[config.mk]
export PLATFORM = ihp-sg13g2
export DESIGN_NAME = multicycle_controller
export DESIGN_NICKNAME = d
export VERILOG_FILES = /design/src/rtl/multicycle_controller.sv
export SDC_FILE = /design/constraint.sdc
export NUM_CORES = 1
export LEC_CHECK = 0
export BUFFER_PORTS_ARGS = -buffer_cell sg13g2_buf_2
export CORE_MARGIN = 25
export CORE_UTILIZATION = 25
export DETAILED_ROUTE_END_ITERATION = 12
export SYNTH_ARGS = -nofsm -noshare
export SYNTH_HDL_FRONTEND = slang
export SYNTH_SLANG_ARGS = --single-unit
[constraint.sdc]
create_clock -name clk -period 1.2 [get_ports clk]
set_input_delay 0.36 -clock clk [delete_from_list [all_inputs] [get_ports clk]]
set_output_delay 0.36 -clock clk [all_outputs]
set_load 0.01 [all_outputs]
[src/rtl/multicycle_controller.sv]
// multicycle_controller: Moore control FSM, ALU decoder and immediate-select decoder for the multicycle RV32I datapath.
// Define MULTICYCLE_PERF_EN to add the cycle_count/instret performance counters.
module multicycle_controller #(
   parameter bit HALT_ON_ILLEGAL = 1'b1
) (
   input  logic       clk,
   input  logic       reset,
   input  logic [6:0] op,
   input  logic [2:0] funct3,
   input  logic       funct7b5,
   input  logic       zero,
   output logic [1:0] ImmSrc,
   output logic [1:0] ALUSrcA,
   output logic [1:0] ALUSrcB,
   output logic [1:0] ResultSrc,
   output logic       AdrSrc,
   output logic [2:0] ALUControl,
   output logic       IRWrite,
   output logic       PCWrite,
   output logic       RegWrite,
   output logic       MemWrite,
   output logic       illegal
`ifdef MULTICYCLE_PERF_EN
   , output logic [31:0] cycle_count
   , output logic [31:0] instret
`endif
);
   typedef enum logic [3:0] {
      FETCH, DECODE, MEMADR, MEMREAD, MEMWB, MEMWRITE,
      EXECUTER, EXECUTEI, ALUWB, BEQ, JAL, HALT
   } state_t;
   typedef struct packed {
      logic [1:0] asa, asb, rs;
      logic       adr;
      logic [1:0] aluop;
      logic       irw, pcu, br, rw, mw, ill;
   } ctl_t;
   function automatic ctl_t dec(input state_t s);
      ctl_t c = '0;
      case (s)
         FETCH:    begin c.irw = 1'b1; c.asb = 2'b10; c.rs = 2'b10; c.pcu = 1'b1; end
         DECODE:   begin c.asa = 2'b01; c.asb = 2'b01; end
         MEMADR:   begin c.asa = 2'b10; c.asb = 2'b01; end
         MEMREAD:  c.adr = 1'b1;
         MEMWB:    begin c.rs = 2'b01; c.rw = 1'b1; end
         MEMWRITE: begin c.adr = 1'b1; c.mw = 1'b1; end
         EXECUTER: begin c.asa = 2'b10; c.aluop = 2'b10; end
         EXECUTEI: begin c.asa = 2'b10; c.asb = 2'b01; c.aluop = 2'b10; end
         ALUWB:    c.rw = 1'b1;
         BEQ:      begin c.asa = 2'b10; c.aluop = 2'b01; c.br = 1'b1; end
         JAL:      begin c.asa = 2'b01; c.asb = 2'b10; c.pcu = 1'b1; end
         HALT:     c.ill = 1'b1;
         default:  ;
      endcase
      return c;
   endfunction
   function automatic state_t nxt(input state_t s, input logic [6:0] o);
      case (s)
         FETCH:    return DECODE;
         DECODE:
            case (o)
               7'b0000011, 7'b0100011: return MEMADR;
               7'b0110011:             return EXECUTER;
               7'b0010011:             return EXECUTEI;
               7'b1100011:             return BEQ;
               7'b1101111:             return JAL;
               default:                return HALT_ON_ILLEGAL ? HALT : FETCH;
            endcase
         MEMADR:   return o[5] ? MEMWRITE : MEMREAD;
         MEMREAD:  return MEMWB;
         EXECUTER: return ALUWB;
         EXECUTEI: return ALUWB;
         JAL:      return ALUWB;
         HALT:     return HALT;
         default:  return FETCH;
      endcase
   endfunction
   state_t state_q, state_d;
   ctl_t   ctl_q;
   always_comb state_d = nxt(state_q, op);
   // Outputs are registered from the next state so they line up with state_q.
   always_ff @(posedge clk) begin
      if (!reset) begin
         state_q <= FETCH;
         ctl_q   <= dec(FETCH);
      end else begin
         state_q <= state_d;
         ctl_q   <= dec(state_d);
      end
   end
   assign ALUSrcA   = ctl_q.asa;
   assign ALUSrcB   = ctl_q.asb;
   assign ResultSrc = ctl_q.rs;
   assign AdrSrc    = ctl_q.adr;
   assign IRWrite   = reset & ctl_q.irw;
   assign PCWrite   = reset & (ctl_q.pcu | (ctl_q.br & zero));
   assign RegWrite  = reset & ctl_q.rw;
   assign MemWrite  = reset & ctl_q.mw;
   assign illegal   = reset & ctl_q.ill;
   always_comb
      ImmSrc = (op == 7'b0100011) ? 2'b01 :
               (op == 7'b1100011) ? 2'b10 :
               (op == 7'b1101111) ? 2'b11 : 2'b00;
   always_comb
      ALUControl = (ctl_q.aluop == 2'b00) ? 3'b000 :
                   (ctl_q.aluop == 2'b01) ? 3'b001 :
                   (funct3 == 3'b000)     ? ((funct7b5 & op[5]) ? 3'b001 : 3'b000) :
                   (funct3 == 3'b010)     ? 3'b101 :
                   (funct3 == 3'b110)     ? 3'b011 :
                   (funct3 == 3'b111)     ? 3'b010 : 3'b000;
`ifdef MULTICYCLE_PERF_EN
   logic [31:0] cycle_q, instret_q;
   // Every retiring state hands control straight back to FETCH.
   always_ff @(posedge clk) begin
      if (!reset) begin
         cycle_q   <= '0;
         instret_q <= '0;
      end else begin
         if (state_q != HALT) cycle_q <= cycle_q + 32'd1;
         if (state_q inside {MEMWB, MEMWRITE, ALUWB, BEQ}) instret_q <= instret_q + 32'd1;
      end
   end
   assign cycle_count = cycle_q;
   assign instret     = instret_q;
`endif
endmodule

[Yosys cells after proc, flatten, opt, wreduce, memory -nomap -nowiden]
Index checks and enable logic that the tools add are counted.
Cells by class
  bitwise logic cells: 8
  muxes and demuxes: 24
  equal/unequal tests: 28
  reductions and logical operators: 13
Operators by type and width (count)
  $eq 4x3->1 const B: 6
  $eq 4x4->1 const B: 6
  $pmux 4 s6: 1
  $pmux 4 s5: 1
  $eq 4x2->1 const B: 4
  $pmux 2 s2: 4
  $mux 3: 5
  $eq 7x6->1 const B: 2
  $eq 7x7->1 const B: 2
  $reduce_or 2->1: 6
  $mux 2: 5
  $eq 4x1->1 const B: 2
  $logic_not 4->1: 2
  $mux 1: 8
  $and 1x1->1: 7
  $eq 7x2->1 const B: 1
  $eq 7x5->1 const B: 1
  $eq 3x3->1 const B: 2
  $reduce_or 3->1: 2
  $reduce_or 4->1: 1
  $eq 3x2->1 const B: 1
  $logic_not 3->1: 1
  $eq 2x1->1 const B: 1
  $logic_not 2->1: 1
  $or 1x1->1: 1
Storage, ports and cells
  output and inout port bits: 17
  register bits after elaboration: 19
  word-level logic and storage cells: 85

[Depth between registers and ports, before layout]
Gate-level depths: netlist of the first run.
  word-level depth: 7
  mapped depth: 6

[Worst setup path after synthesis of the first run]
No wires, ideal clock.
  path kind: input port to output port
  start point: in op[0]
  end point: out ImmSrc[0]
  required time: 0.840 ns
  buffers on the path: 0
  stages on the path: 4
  path slack: 0.080 ns
  data arrival time: 0.760 ns
  path through: nand2_1 > nor4_2 > a21oi_1 > nor2_1
Between the ends
  longest elaborated chain between the ends: 4
RTL lines
  start, declared: RTL line 8  | input logic [6:0] op,
  $eq 7x7->1: RTL line 103  | (op == 7'b1101111) ? 2'b11 : 2'b00;
  $mux 2: RTL line 103
  $mux 2: RTL line 102  | (op == 7'b1100011) ? 2'b10 :
  $mux 2 (*): RTL line 101  | ImmSrc = (op == 7'b0100011) ? 2'b01 :
  end, declared: RTL line 12  | output logic [1:0] ImmSrc,
Mark *: on every way between the ends. The rest lies on a longest branch, timed or not.

[Worst setup path after layout of the first run]
  start point: in op[2]
  end point: out ImmSrc[0]
Same word-level chain as after synthesis.

==> results of run 1 <==
==> worst reg2reg max path, delay by kind of cell (launching register included) <==
family          cells  stage delay (ns)
simple gates        2             0.30
compound gates      3             0.29
flops               1             0.19
buf+inv             1             0.15
==> cell type report <==
cell class	count	area, µm²
clock inverter	3	16.3
timing repair buffer	60	677
inverter	6	36.3
tie	17	123
sequential	17	833
fill	440	4050
clock buffer	5	72.6
multi-input combinational	78	787
==> worst max path at each step <==
stage                from         to  slack, ns
floorplan           op[0]  ImmSrc[0]       0.08
global placement    op[3]  ImmSrc[0]      -0.07
detailed placement  op[0]  ImmSrc[1]      -0.05
CTS                 op[2]  ImmSrc[0]      -0.04
global route        op[2]  ImmSrc[0]      -0.10
finish              op[2]  ImmSrc[0]      -0.05
==> placed cells by master (no fill, tap or decap), types with 3 or more instances in the layout <==
cell,count
buf_2,28
buf_1,23
dfrbpq_1,17
tiehi,17
o21ai_1,10
nor2_1,9
and2_1,8
inv_1,7
nand2_1,7
buf_8,7
a21oi_1,5
buf_4,5
nand4_1,4
nand3_1,4
a21oi_2,3
nor3_1,3
==> state kept, by name (all words and copies together), names as in the netlist <==
| register | flops |
|---|---|
| state_q | 4 |
| ResultSrc | 2 |
| ALUSrcB | 1 |
| ctl_q | 7 |
| ALUSrcA | 2 |
| AdrSrc | 1 |
==> cell families (layout without fill, tap and decap cells) <==
family	after synthesis	count (layout)	share of synthesized area, %
buffers and inverters	16	74	8.88
other	1	17	0.413
xor gates and xnor gates	1	1	0.826
AOI/OAI and AO/OA	20	20	10.7
and+or+nand+nor	56	56	30.7
muxes	1	1	1.03
DFF	17	17	47.4
==> power by group through the flow <==
| stage | clock [mW] | combinational, mW | sequential, mW |
|---|---|---|---|
| after floorplan | 0 | 0.215 | 0.877 |
| after global placement | 0 | 0.300 | 0.888 |
| after detailed placement | 0 | 0.302 | 0.889 |
| after CTS | 0.311 | 0.321 | 0.880 |
| after global routing | 0.338 | 0.375 | 0.883 |
| final | 0.297 | 0.331 | 0.880 |
==> layer usage <==
metal,vias up,GRT usage [%]
Metal2,370,7.38
Metal1,517,-
Metal3,8,5.08
Metal5,-,0
Metal4,0,0
==> what timing repair did <==
item                                    in CTS  in global routing
setup buffers                                2                  4
gates resized for setup                      9                  9
pin swaps                                    5                  3
endpoints found under the setup margin       3                  4
==> impl_metrics.py, run 1 <==
metrics = {
    "routing": {
        "highest_layer": "Metal4",
        "dr.pass1.iters": 4,
        "metal2_length_um": 2170,
        "ant_nets": 0,
        "avgViaCountPerCell": 4.81,
        "wirelength_um": 3820,
        "routed-wl-metal4_um": 29,
        "drt-wirelength-per-cell_um": 20.5,
        "vias": 895,
        "wl_metal3_um": 1610,
        "drt_iter0_markers": 46,
        "drc": 0,
    },
    "global_routing": {
        "grt_use_total_pct": 3.05,
        "grt_max_degree": 9,
        "grt_pass1_wl_um": 5740,
        "antenna_found_initial": 0,
        "grt_pass1_vias": 903,
        "grt.overflow.total": 0,
    },
    "critical_path": {
        "cp_max_fo": 3,
        "crit_slowest_cell": "nand4_1",
        "cp_data_arrival_time_ns": 0.89,
        "crit_buf_inv": 4,
        "end_kind": "output port",
        "rrSetupSlack_ns": 0.16,
        "path_class": "in2out",
        "start_kind": "primary input",
        "cp_top_family": "buffers and inverters",
        "critPathMaxStageDelay_ns": 0.12,
        "r2r_start": "state_q[2]",
        "reg2reg_depth": 6,
        "r2r_end": "ALUSrcB[0]",
        "path_cells": "buf_16 -> nand4_1 -> buf_2 -> inv_2 -> a21oi_2 -> nor2_1 -> buf_2",
        "required_ns": 0.84,
        "cp_common_cell": "buf_2",
        "cp.depth": 7,
    },
    "yosys": {
        "syn_area_per_cell_um2": 15.7,
        "synthMostInstantiatedCell": "dfrbpq_1",
        "synthCells": 112,
        "synth.area.top_cells": "dfrbpq_1 47%, o21ai_1 5.2%, a21oi_1 4.1%",
        "ys_seq_area_share_pct": 47.4,
        "synth_top_cell_area_share_pct": 47.4,
        "syn-cell-area_um2": 1760,
        "yosysTopAreaCell": "dfrbpq_1",
        "synth_common_cells": "17 x dfrbpq_1, 10 x nor2_1, 10 x o21ai_1",
        "ys_ff_latch": 17,
        "yosysWarnings": 1,
        "synth_flop_cell": "dfrbpq_1",
        "synth_cell_types": 32,
    },
    "final_layout": {
        "nNetsFinal": 199,
        "n_antenna_cell": 0,
        "final_area_um2": 2550,
        "areaGrowthSynthToFinish_pct": 44.9,
        "utilization_pct": 38.6,
        "stdcell_count": 186,
        "layout-drive-gt1-share_pct": 29.6,
    },
    "timing": {
        "hold_viol": 0,
        "period_share_pct": 104,
        "whs_ns": 0.301,
        "fin_ws_ns": -0.0471,
        "drv_fanout": 0,
        "fmax_ghz": 0.802,
        "finalMaxSlewViolations": 0,
        "fin_crit_ns": 1.25,
        "tns_ns": -0.0895,
        "rsz0062_at_grt": "yes",
        "worst_pin_slew_ns": 0.164,
        "clock_skew_ns": 0.00751,
        "finalSetupViolations": 2,
        "relSlewSlack_pct": 93.4,
    },
    "outcome": {
        "violations": "setup timing",
        "status": "finished, violations left",
    },
    "clock_network": {
        "cts_tree": "done",
        "cts.sinks": 17,
        "h-tree-depth": 2,
        "clk_path_buf_depth": 2,
        "root_buffer": "buf_4",
        "insertion_delay_ns": 0.19,
        "path_clk_slew_ns": 0.04,
        "hold_buffers": 0,
        "cts_inserted_buffers": 5,
    },
    "placement": {
        "place.gp.congestion": 0.481,
        "postPlaceCellArea_um2": 2220,
        "dp_hpwl_um": 3020,
        "place.port_buffers": 30,
        "dp_slack_ns": -0.0503,
        "dpl.cell_count": 172,
    },
    "run": {
        "cap_violations": 0,
    },
    "floorplan": {
        "die_h_um": 134,
        "io_pins": 31,
        "rows": 21,
        "nWellTaps": 0,
        "die_w_um": 134,
        "dieArea_um2": 17900,
        "initial_utilization_pct": 26.6,
        "core_um2": 6590,
    },
    "pwr": {
        "switching_share_pct": 21.8,
        "p_leak_nw": 264,
        "internal_power_mw": 1.18,
        "seqPwrFrac_pct": 58.4,
        "power_switching_mw": 0.329,
        "vdd_drop_max_uv": 2710,
        "combPwrFrac_pct": 22.0,
        "powerDensity_nw_per_um2": 592,
        "power_mw": 1.51,
        "p_clk_share_pct": 19.7,
    },
    "min_path": {
        "holdPathStages": 2,
        "holdPathEnd": "ALUSrcA[1]",
        "min_from": "op[6]",
        "min_path_type": "in2reg",
    },
}
No activity file was read; power rests on OpenSTA's default activity.
==> inputs of run 2 (changes only) <==
CELL_PAD_IN_SITES_DETAIL_PLACEMENT = 1   (was not set)
CELL_PAD_IN_SITES_GLOBAL_PLACEMENT = 1   (was not set)
PLACE_DENSITY_LB_ADDON = 0.1   (was not set)
==> impl_metrics.py, run 2 (synthesis results as in run 1) <==
metrics = {
    "outcome": {
        "status": "finished, violations left",
        "violations": "setup timing",
    },
    "final_layout": {
        "final_area_um2": 2590,
        "final_cell_mix": "33 x buf_2, 29 x buf_1, 17 x dfrbpq_1, 17 x tiehi, 10 x o21ai_1",
        "n_antenna_cell": 0,
        "final_common_cell": "buf_2",
        "seq_area_um2": 833,
        "utilization_pct": 39.3,
        "multi_input_area_um2": 798,
        "nNetsFinal": 208,
        "largest_reg_flops": 7,
        "fillers": 489,
        "stdcell_count": 195,
        "layout-drive-gt1-share_pct": 31.8,
        "largest_registers": "ctl_q x7, state_q x4",
        "areaGrowthSynthToFinish_pct": 47.5,
        "top_register": "ctl_q",
    },
    "min_path": {
        "min_path_type": "reg2reg",
        "min_from": "state_q[1]",
        "holdPathStages": 1,
        "holdPathEnd": "ResultSrc[0]",
    },
    "pwr": {
        "power_mw": 1.52,
        "vdd_drop_max_uv": 3640,
        "p_leak_nw": 246,
        "powerDensity_nw_per_um2": 588,
    },
    "placement": {
        "dp_slack_ns": -0.0822,
        "dpl.cell_count": 180,
        "postPlaceCellArea_um2": 2260,
        "place.gp.congestion": 0.484,
        "place.port_buffers": 30,
        "dp_hpwl_um": 3470,
    },
    "clock_network": {
        "insertion_delay_ns": 0.19,
        "cts_tree": "done",
        "cts.sinks": 17,
        "h-tree-depth": 2,
        "root_buffer": "buf_4",
        "cts_inserted_buffers": 5,
        "path_clk_slew_ns": 0.04,
        "clk_path_buf_depth": 2,
        "hold_buffers": 0,
    },
    "critical_path": {
        "r2r_start": "state_q[0]",
        "cp_max_fo": 4,
        "startpoint": "op[3]",
        "end_kind": "output port",
        "reg2reg_depth": 4,
        "path_class": "in2out",
        "required_ns": 0.84,
        "rrSetupSlack_ns": 0.14,
        "r2r_end": "ALUSrcB[0]",
        "start_kind": "primary input",
        "cp_data_arrival_time_ns": 0.86,
    },
    "routing": {
        "drc": 0,
        "avgViaCountPerCell": 5.09,
        "vias": 992,
        "ant_nets": 0,
        "drt_iter0_markers": 52,
        "wirelength_um": 4410,
        "dr.pass1.iters": 4,
        "drt-wirelength-per-cell_um": 22.6,
    },
    "timing": {
        "hold_viol": 0,
        "whs_ns": 0.376,
        "relSlewSlack_pct": 93.4,
        "drv_fanout": 0,
        "fin_crit_ns": 1.22,
        "finalMaxSlewViolations": 0,
        "fmax_ghz": 0.820,
        "clock_skew_ns": 0.00473,
        "finalSetupViolations": 2,
        "tns_ns": -0.0261,
        "worst_pin_slew_ns": 0.165,
        "period_share_pct": 102,
        "rsz0062_at_grt": "yes",
        "fin_ws_ns": -0.0199,
    },
    "floorplan": {
        "initial_utilization_pct": 26.6,
        "rows": 21,
        "die_w_um": 134,
        "nWellTaps": 0,
        "io_pins": 31,
        "dieArea_um2": 17900,
        "die_h_um": 134,
        "core_um2": 6590,
    },
    "global_routing": {
        "grt_pass1_vias": 1040,
        "grt_max_degree": 9,
        "grt_pass1_wl_um": 6940,
        "grt.overflow.total": 0,
        "grt_use_total_pct": 3.58,
        "antenna_found_initial": 0,
    },
    "run": {
        "cap_violations": 0,
    },
}
## run 2: worst max-delay path: stages
cell and delay [ns]:
buf_16 0.05, nand4_1 0.11, buf_2 0.11, buf_1 0.08, a21oi_2 0.06, buf_2 0.09
## run 2: area by class of cell
class | instances | share of cell area (%)
multi-input cells | 78 | 30.8
flip-flops and latches | 17 | 32.1
tie cells | 17 | 4.76
clock inverters | 3 | 0.630
repair buffers | 69 | 27.4
inverters | 6 | 1.47
clock buffers | 5 | 2.80
## run 2: metal layers
layer	global-route usage, %	vias to the layer above	routed length (µm)	part of all wire (%)
Metal4	0	2	98	2.2
Metal3	4.86	18	1690	38
Metal5	0	-	6	0.14
Metal1	-	536	-	-
Metal2	10.1	436	2610	59
## run 2: worst max path at each step
stage               slack (ns)        end  depth (start not counted)
finish                   -0.02  ImmSrc[1]                          6
global route             -0.05  ImmSrc[1]                          6
floorplan                 0.08  ImmSrc[0]                          4
CTS                      -0.03  ImmSrc[0]                          6
global placement         -0.05  ImmSrc[0]                          6
detailed placement       -0.08   ctl_q[0]                          7
## run 2: power by group
part	total [mW]	internal [mW]	switching [mW]
registers	0.881	0.853	0.0277
clock network	0.299	0.160	0.138
logic	0.344	0.168	0.177
## run 2: what timing repair did
item,4_1_cts,5_1_grt
endpoints found under the hold margin,0,0
pin swaps,6,7
gates resized for setup,7,17
setup buffers,6,2
endpoints found under the setup margin,2,9
==> inputs of run 3 (changes only) <==
CTS_CLUSTER_DIAMETER = 200   (was not set)
PLACE_DENSITY = 0.54   (was not set)
PLACE_DENSITY_LB_ADDON = not set   (was 0.1)
clock period = 1.5 ns   (was 1.2 ns; I/O delays follow)
==> impl_metrics.py, run 3 (synthesis results as in run 1) <==
metrics = {
    "placement": {
        "dp_hpwl_um": 3320,
        "place.gp.congestion": 0.516,
        "dp_slack_ns": 0.0437,
        "place.port_buffers": 30,
    },
    "final_layout": {
        "fillers": 493,
        "largest_reg_flops": 7,
        "final_common_cell": "buf_2",
        "nNetsFinal": 181,
        "seq_area_um2": 833,
        "multi_input_area_um2": 775,
        "largest_registers": "ctl_q x7, state_q x4",
        "layout-drive-gt1-share_pct": 26.2,
        "areaGrowthSynthToFinish_pct": 26.9,
        "final_cell_mix": "29 x buf_2, 17 x dfrbpq_1, 17 x tiehi, 12 x buf_1, 10 x o21ai_1",
        "top_register": "ctl_q",
        "n_antenna_cell": 0,
    },
    "critical_path": {
        "start_kind": "primary input",
        "rrSetupSlack_ns": 0.29,
        "end_kind": "output port",
        "r2r_end": "ctl_q[0]",
        "crit_slowest_cell": "nand4_1",
        "path_class": "in2out",
        "r2r_start": "state_q[3]",
        "cp_common_cell": "buf_2",
        "cp_data_arrival_time_ns": 0.99,
        "path_cells": "buf_2 -> nand4_1 -> inv_1 -> a21oi_2 -> nor2_2 -> buf_2",
        "required_ns": 1.05,
        "critPathMaxStageDelay_ns": 0.18,
        "cp_max_fo": 3,
        "reg2reg_depth": 5,
    },
    "floorplan": {
        "dieArea_um2": 17900,
        "core_um2": 6590,
        "die_w_um": 134,
        "nWellTaps": 0,
        "rows": 21,
        "die_h_um": 134,
        "initial_utilization_pct": 26.6,
        "io_pins": 31,
    },
    "global_routing": {
        "grt.overflow.total": 0,
        "grt_pass1_vias": 925,
        "grt_max_degree": 9,
        "grt_use_total_pct": 3.18,
        "grt_pass1_wl_um": 6080,
        "antenna_found_initial": 0,
    },
    "routing": {
        "routed-wl-metal4_um": 132,
        "avgViaCountPerCell": 5.19,
        "dr.pass1.iters": 4,
        "drt_iter0_markers": 31,
        "drt-wirelength-per-cell_um": 23.9,
        "ant_nets": 0,
        "drc": 0,
        "highest_layer": "Metal4",
        "wirelength_um": 4010,
        "metal2_length_um": 2250,
        "wl_metal3_um": 1630,
        "vias": 872,
    },
    "clock_network": {
        "cts_tree": "done",
        "cts.sinks": 17,
        "insertion_delay_ns": 0.19,
        "clk_path_buf_depth": 2,
        "h-tree-depth": 2,
        "cts_inserted_buffers": 5,
        "path_clk_slew_ns": 0.04,
        "root_buffer": "buf_4",
        "hold_buffers": 0,
    },
    "timing": {
        "finalSetupViolations": 0,
        "hold_viol": 0,
        "relSlewSlack_pct": 90.0,
        "period_share_pct": 96.1,
        "worst_pin_slew_ns": 0.252,
        "clock_skew_ns": 0.00275,
        "fmax_ghz": 0.693,
        "finalMaxSlewViolations": 0,
        "fin_ws_ns": 0.0580,
        "whs_ns": 0.330,
        "fin_crit_ns": 1.44,
        "drv_fanout": 0,
    },
    "pwr": {
        "powerDensity_nw_per_um2": 527,
        "vdd_drop_max_uv": 3350,
        "p_leak_nw": 267,
        "power_mw": 1.17,
        "seqPwrFrac_pct": 60.1,
        "combPwrFrac_pct": 19.4,
        "p_clk_share_pct": 20.5,
        "power_switching_mw": 0.263,
        "internal_power_mw": 0.911,
        "switching_share_pct": 22.4,
    },
    "outcome": {
        "status": "completed",
    },
    "min_path": {
        "min_from": "state_q[1]",
        "min_path_type": "reg2reg",
        "holdPathEnd": "ctl_q[2]",
        "holdPathStages": 1,
    },
    "run": {
        "cap_violations": 0,
    },
}
==> run 3: cell types whose count changed in the layout (fill, tap and decap cells not counted), moves of 2 or more <==
cell and change:
buf_1 -17, buf_16 -2, buf_2 -4, buf_8 -3
inv_1 +2, inv_2 -2, nand2_1 +2, nand2_2 -2
nor2_1 +2, nor2_2 -2
==> run 3: per-layer routing <==
layer,vias up,GRT usage (%)
Metal3,19,4.86
Metal2,371,8.07
Metal4,0,0.155
Metal5,-,0
Metal1,482,-
==> run 3: through the flow <==
stage | std cells | setup TNS (ns) | utilization, % | instance area, µm²
final | 168 | 0 | 33.8 | 2230
after floorplan | 128 | 0 | - | 1870
after detailed placement | 158 | 0 | 31.8 | 2100
after global routing | 168 | -0.00224 | 33.8 | 2230
after CTS | 166 | 0 | 33.1 | 2180
after global placement | 158 | 0 | 31.8 | 2100
==> run 3: final cells by class <==
cell class | instances | area share, %
clock buffers | 5 | 3.26
repair buffers | 42 | 16.8
multi-input cells | 78 | 34.8
flip-flops and latches | 17 | 37.4
clock inverters | 3 | 0.733
tie cells | 17 | 5.54
inverters | 6 | 1.55
==> run 3: critical path: cells and delay by family <==
kind | cells | cell delay [ns]
simple gates | 2 | 0.24
compound gates | 1 | 0.07
buf+inv | 3 | 0.24
==> run 3: how the worst max path moves through the flow <==
stage / from / to / slack [ns] / cells after the start
after floorplan: op[0] / ImmSrc[0] / 0.20 / 4
after global placement: op[3] / ImmSrc[0] / 0.10 / 6
after detailed placement: op[3] / ImmSrc[0] / 0.04 / 6
after CTS: op[3] / ImmSrc[0] / 0.04 / 6
after global routing: op[0] / ImmSrc[0] / -0.002 / 6
final: op[1] / ImmSrc[0] / 0.06 / 6
==> run 3: power by group through the flow <==
stage / combinational, mW / sequential, mW / clock, mW
finish: 0.228 / 0.705 / 0.241
global route: 0.260 / 0.709 / 0.273
global placement: 0.228 / 0.711 / 0
floorplan: 0.172 / 0.701 / 0
CTS: 0.231 / 0.705 / 0.254
detailed placement: 0.229 / 0.713 / 0
==> run 3: timing repair <==
item,in CTS,in global routing
setup buffers,0,2
endpoints found under the setup margin,0,1
gates resized for setup,0,4
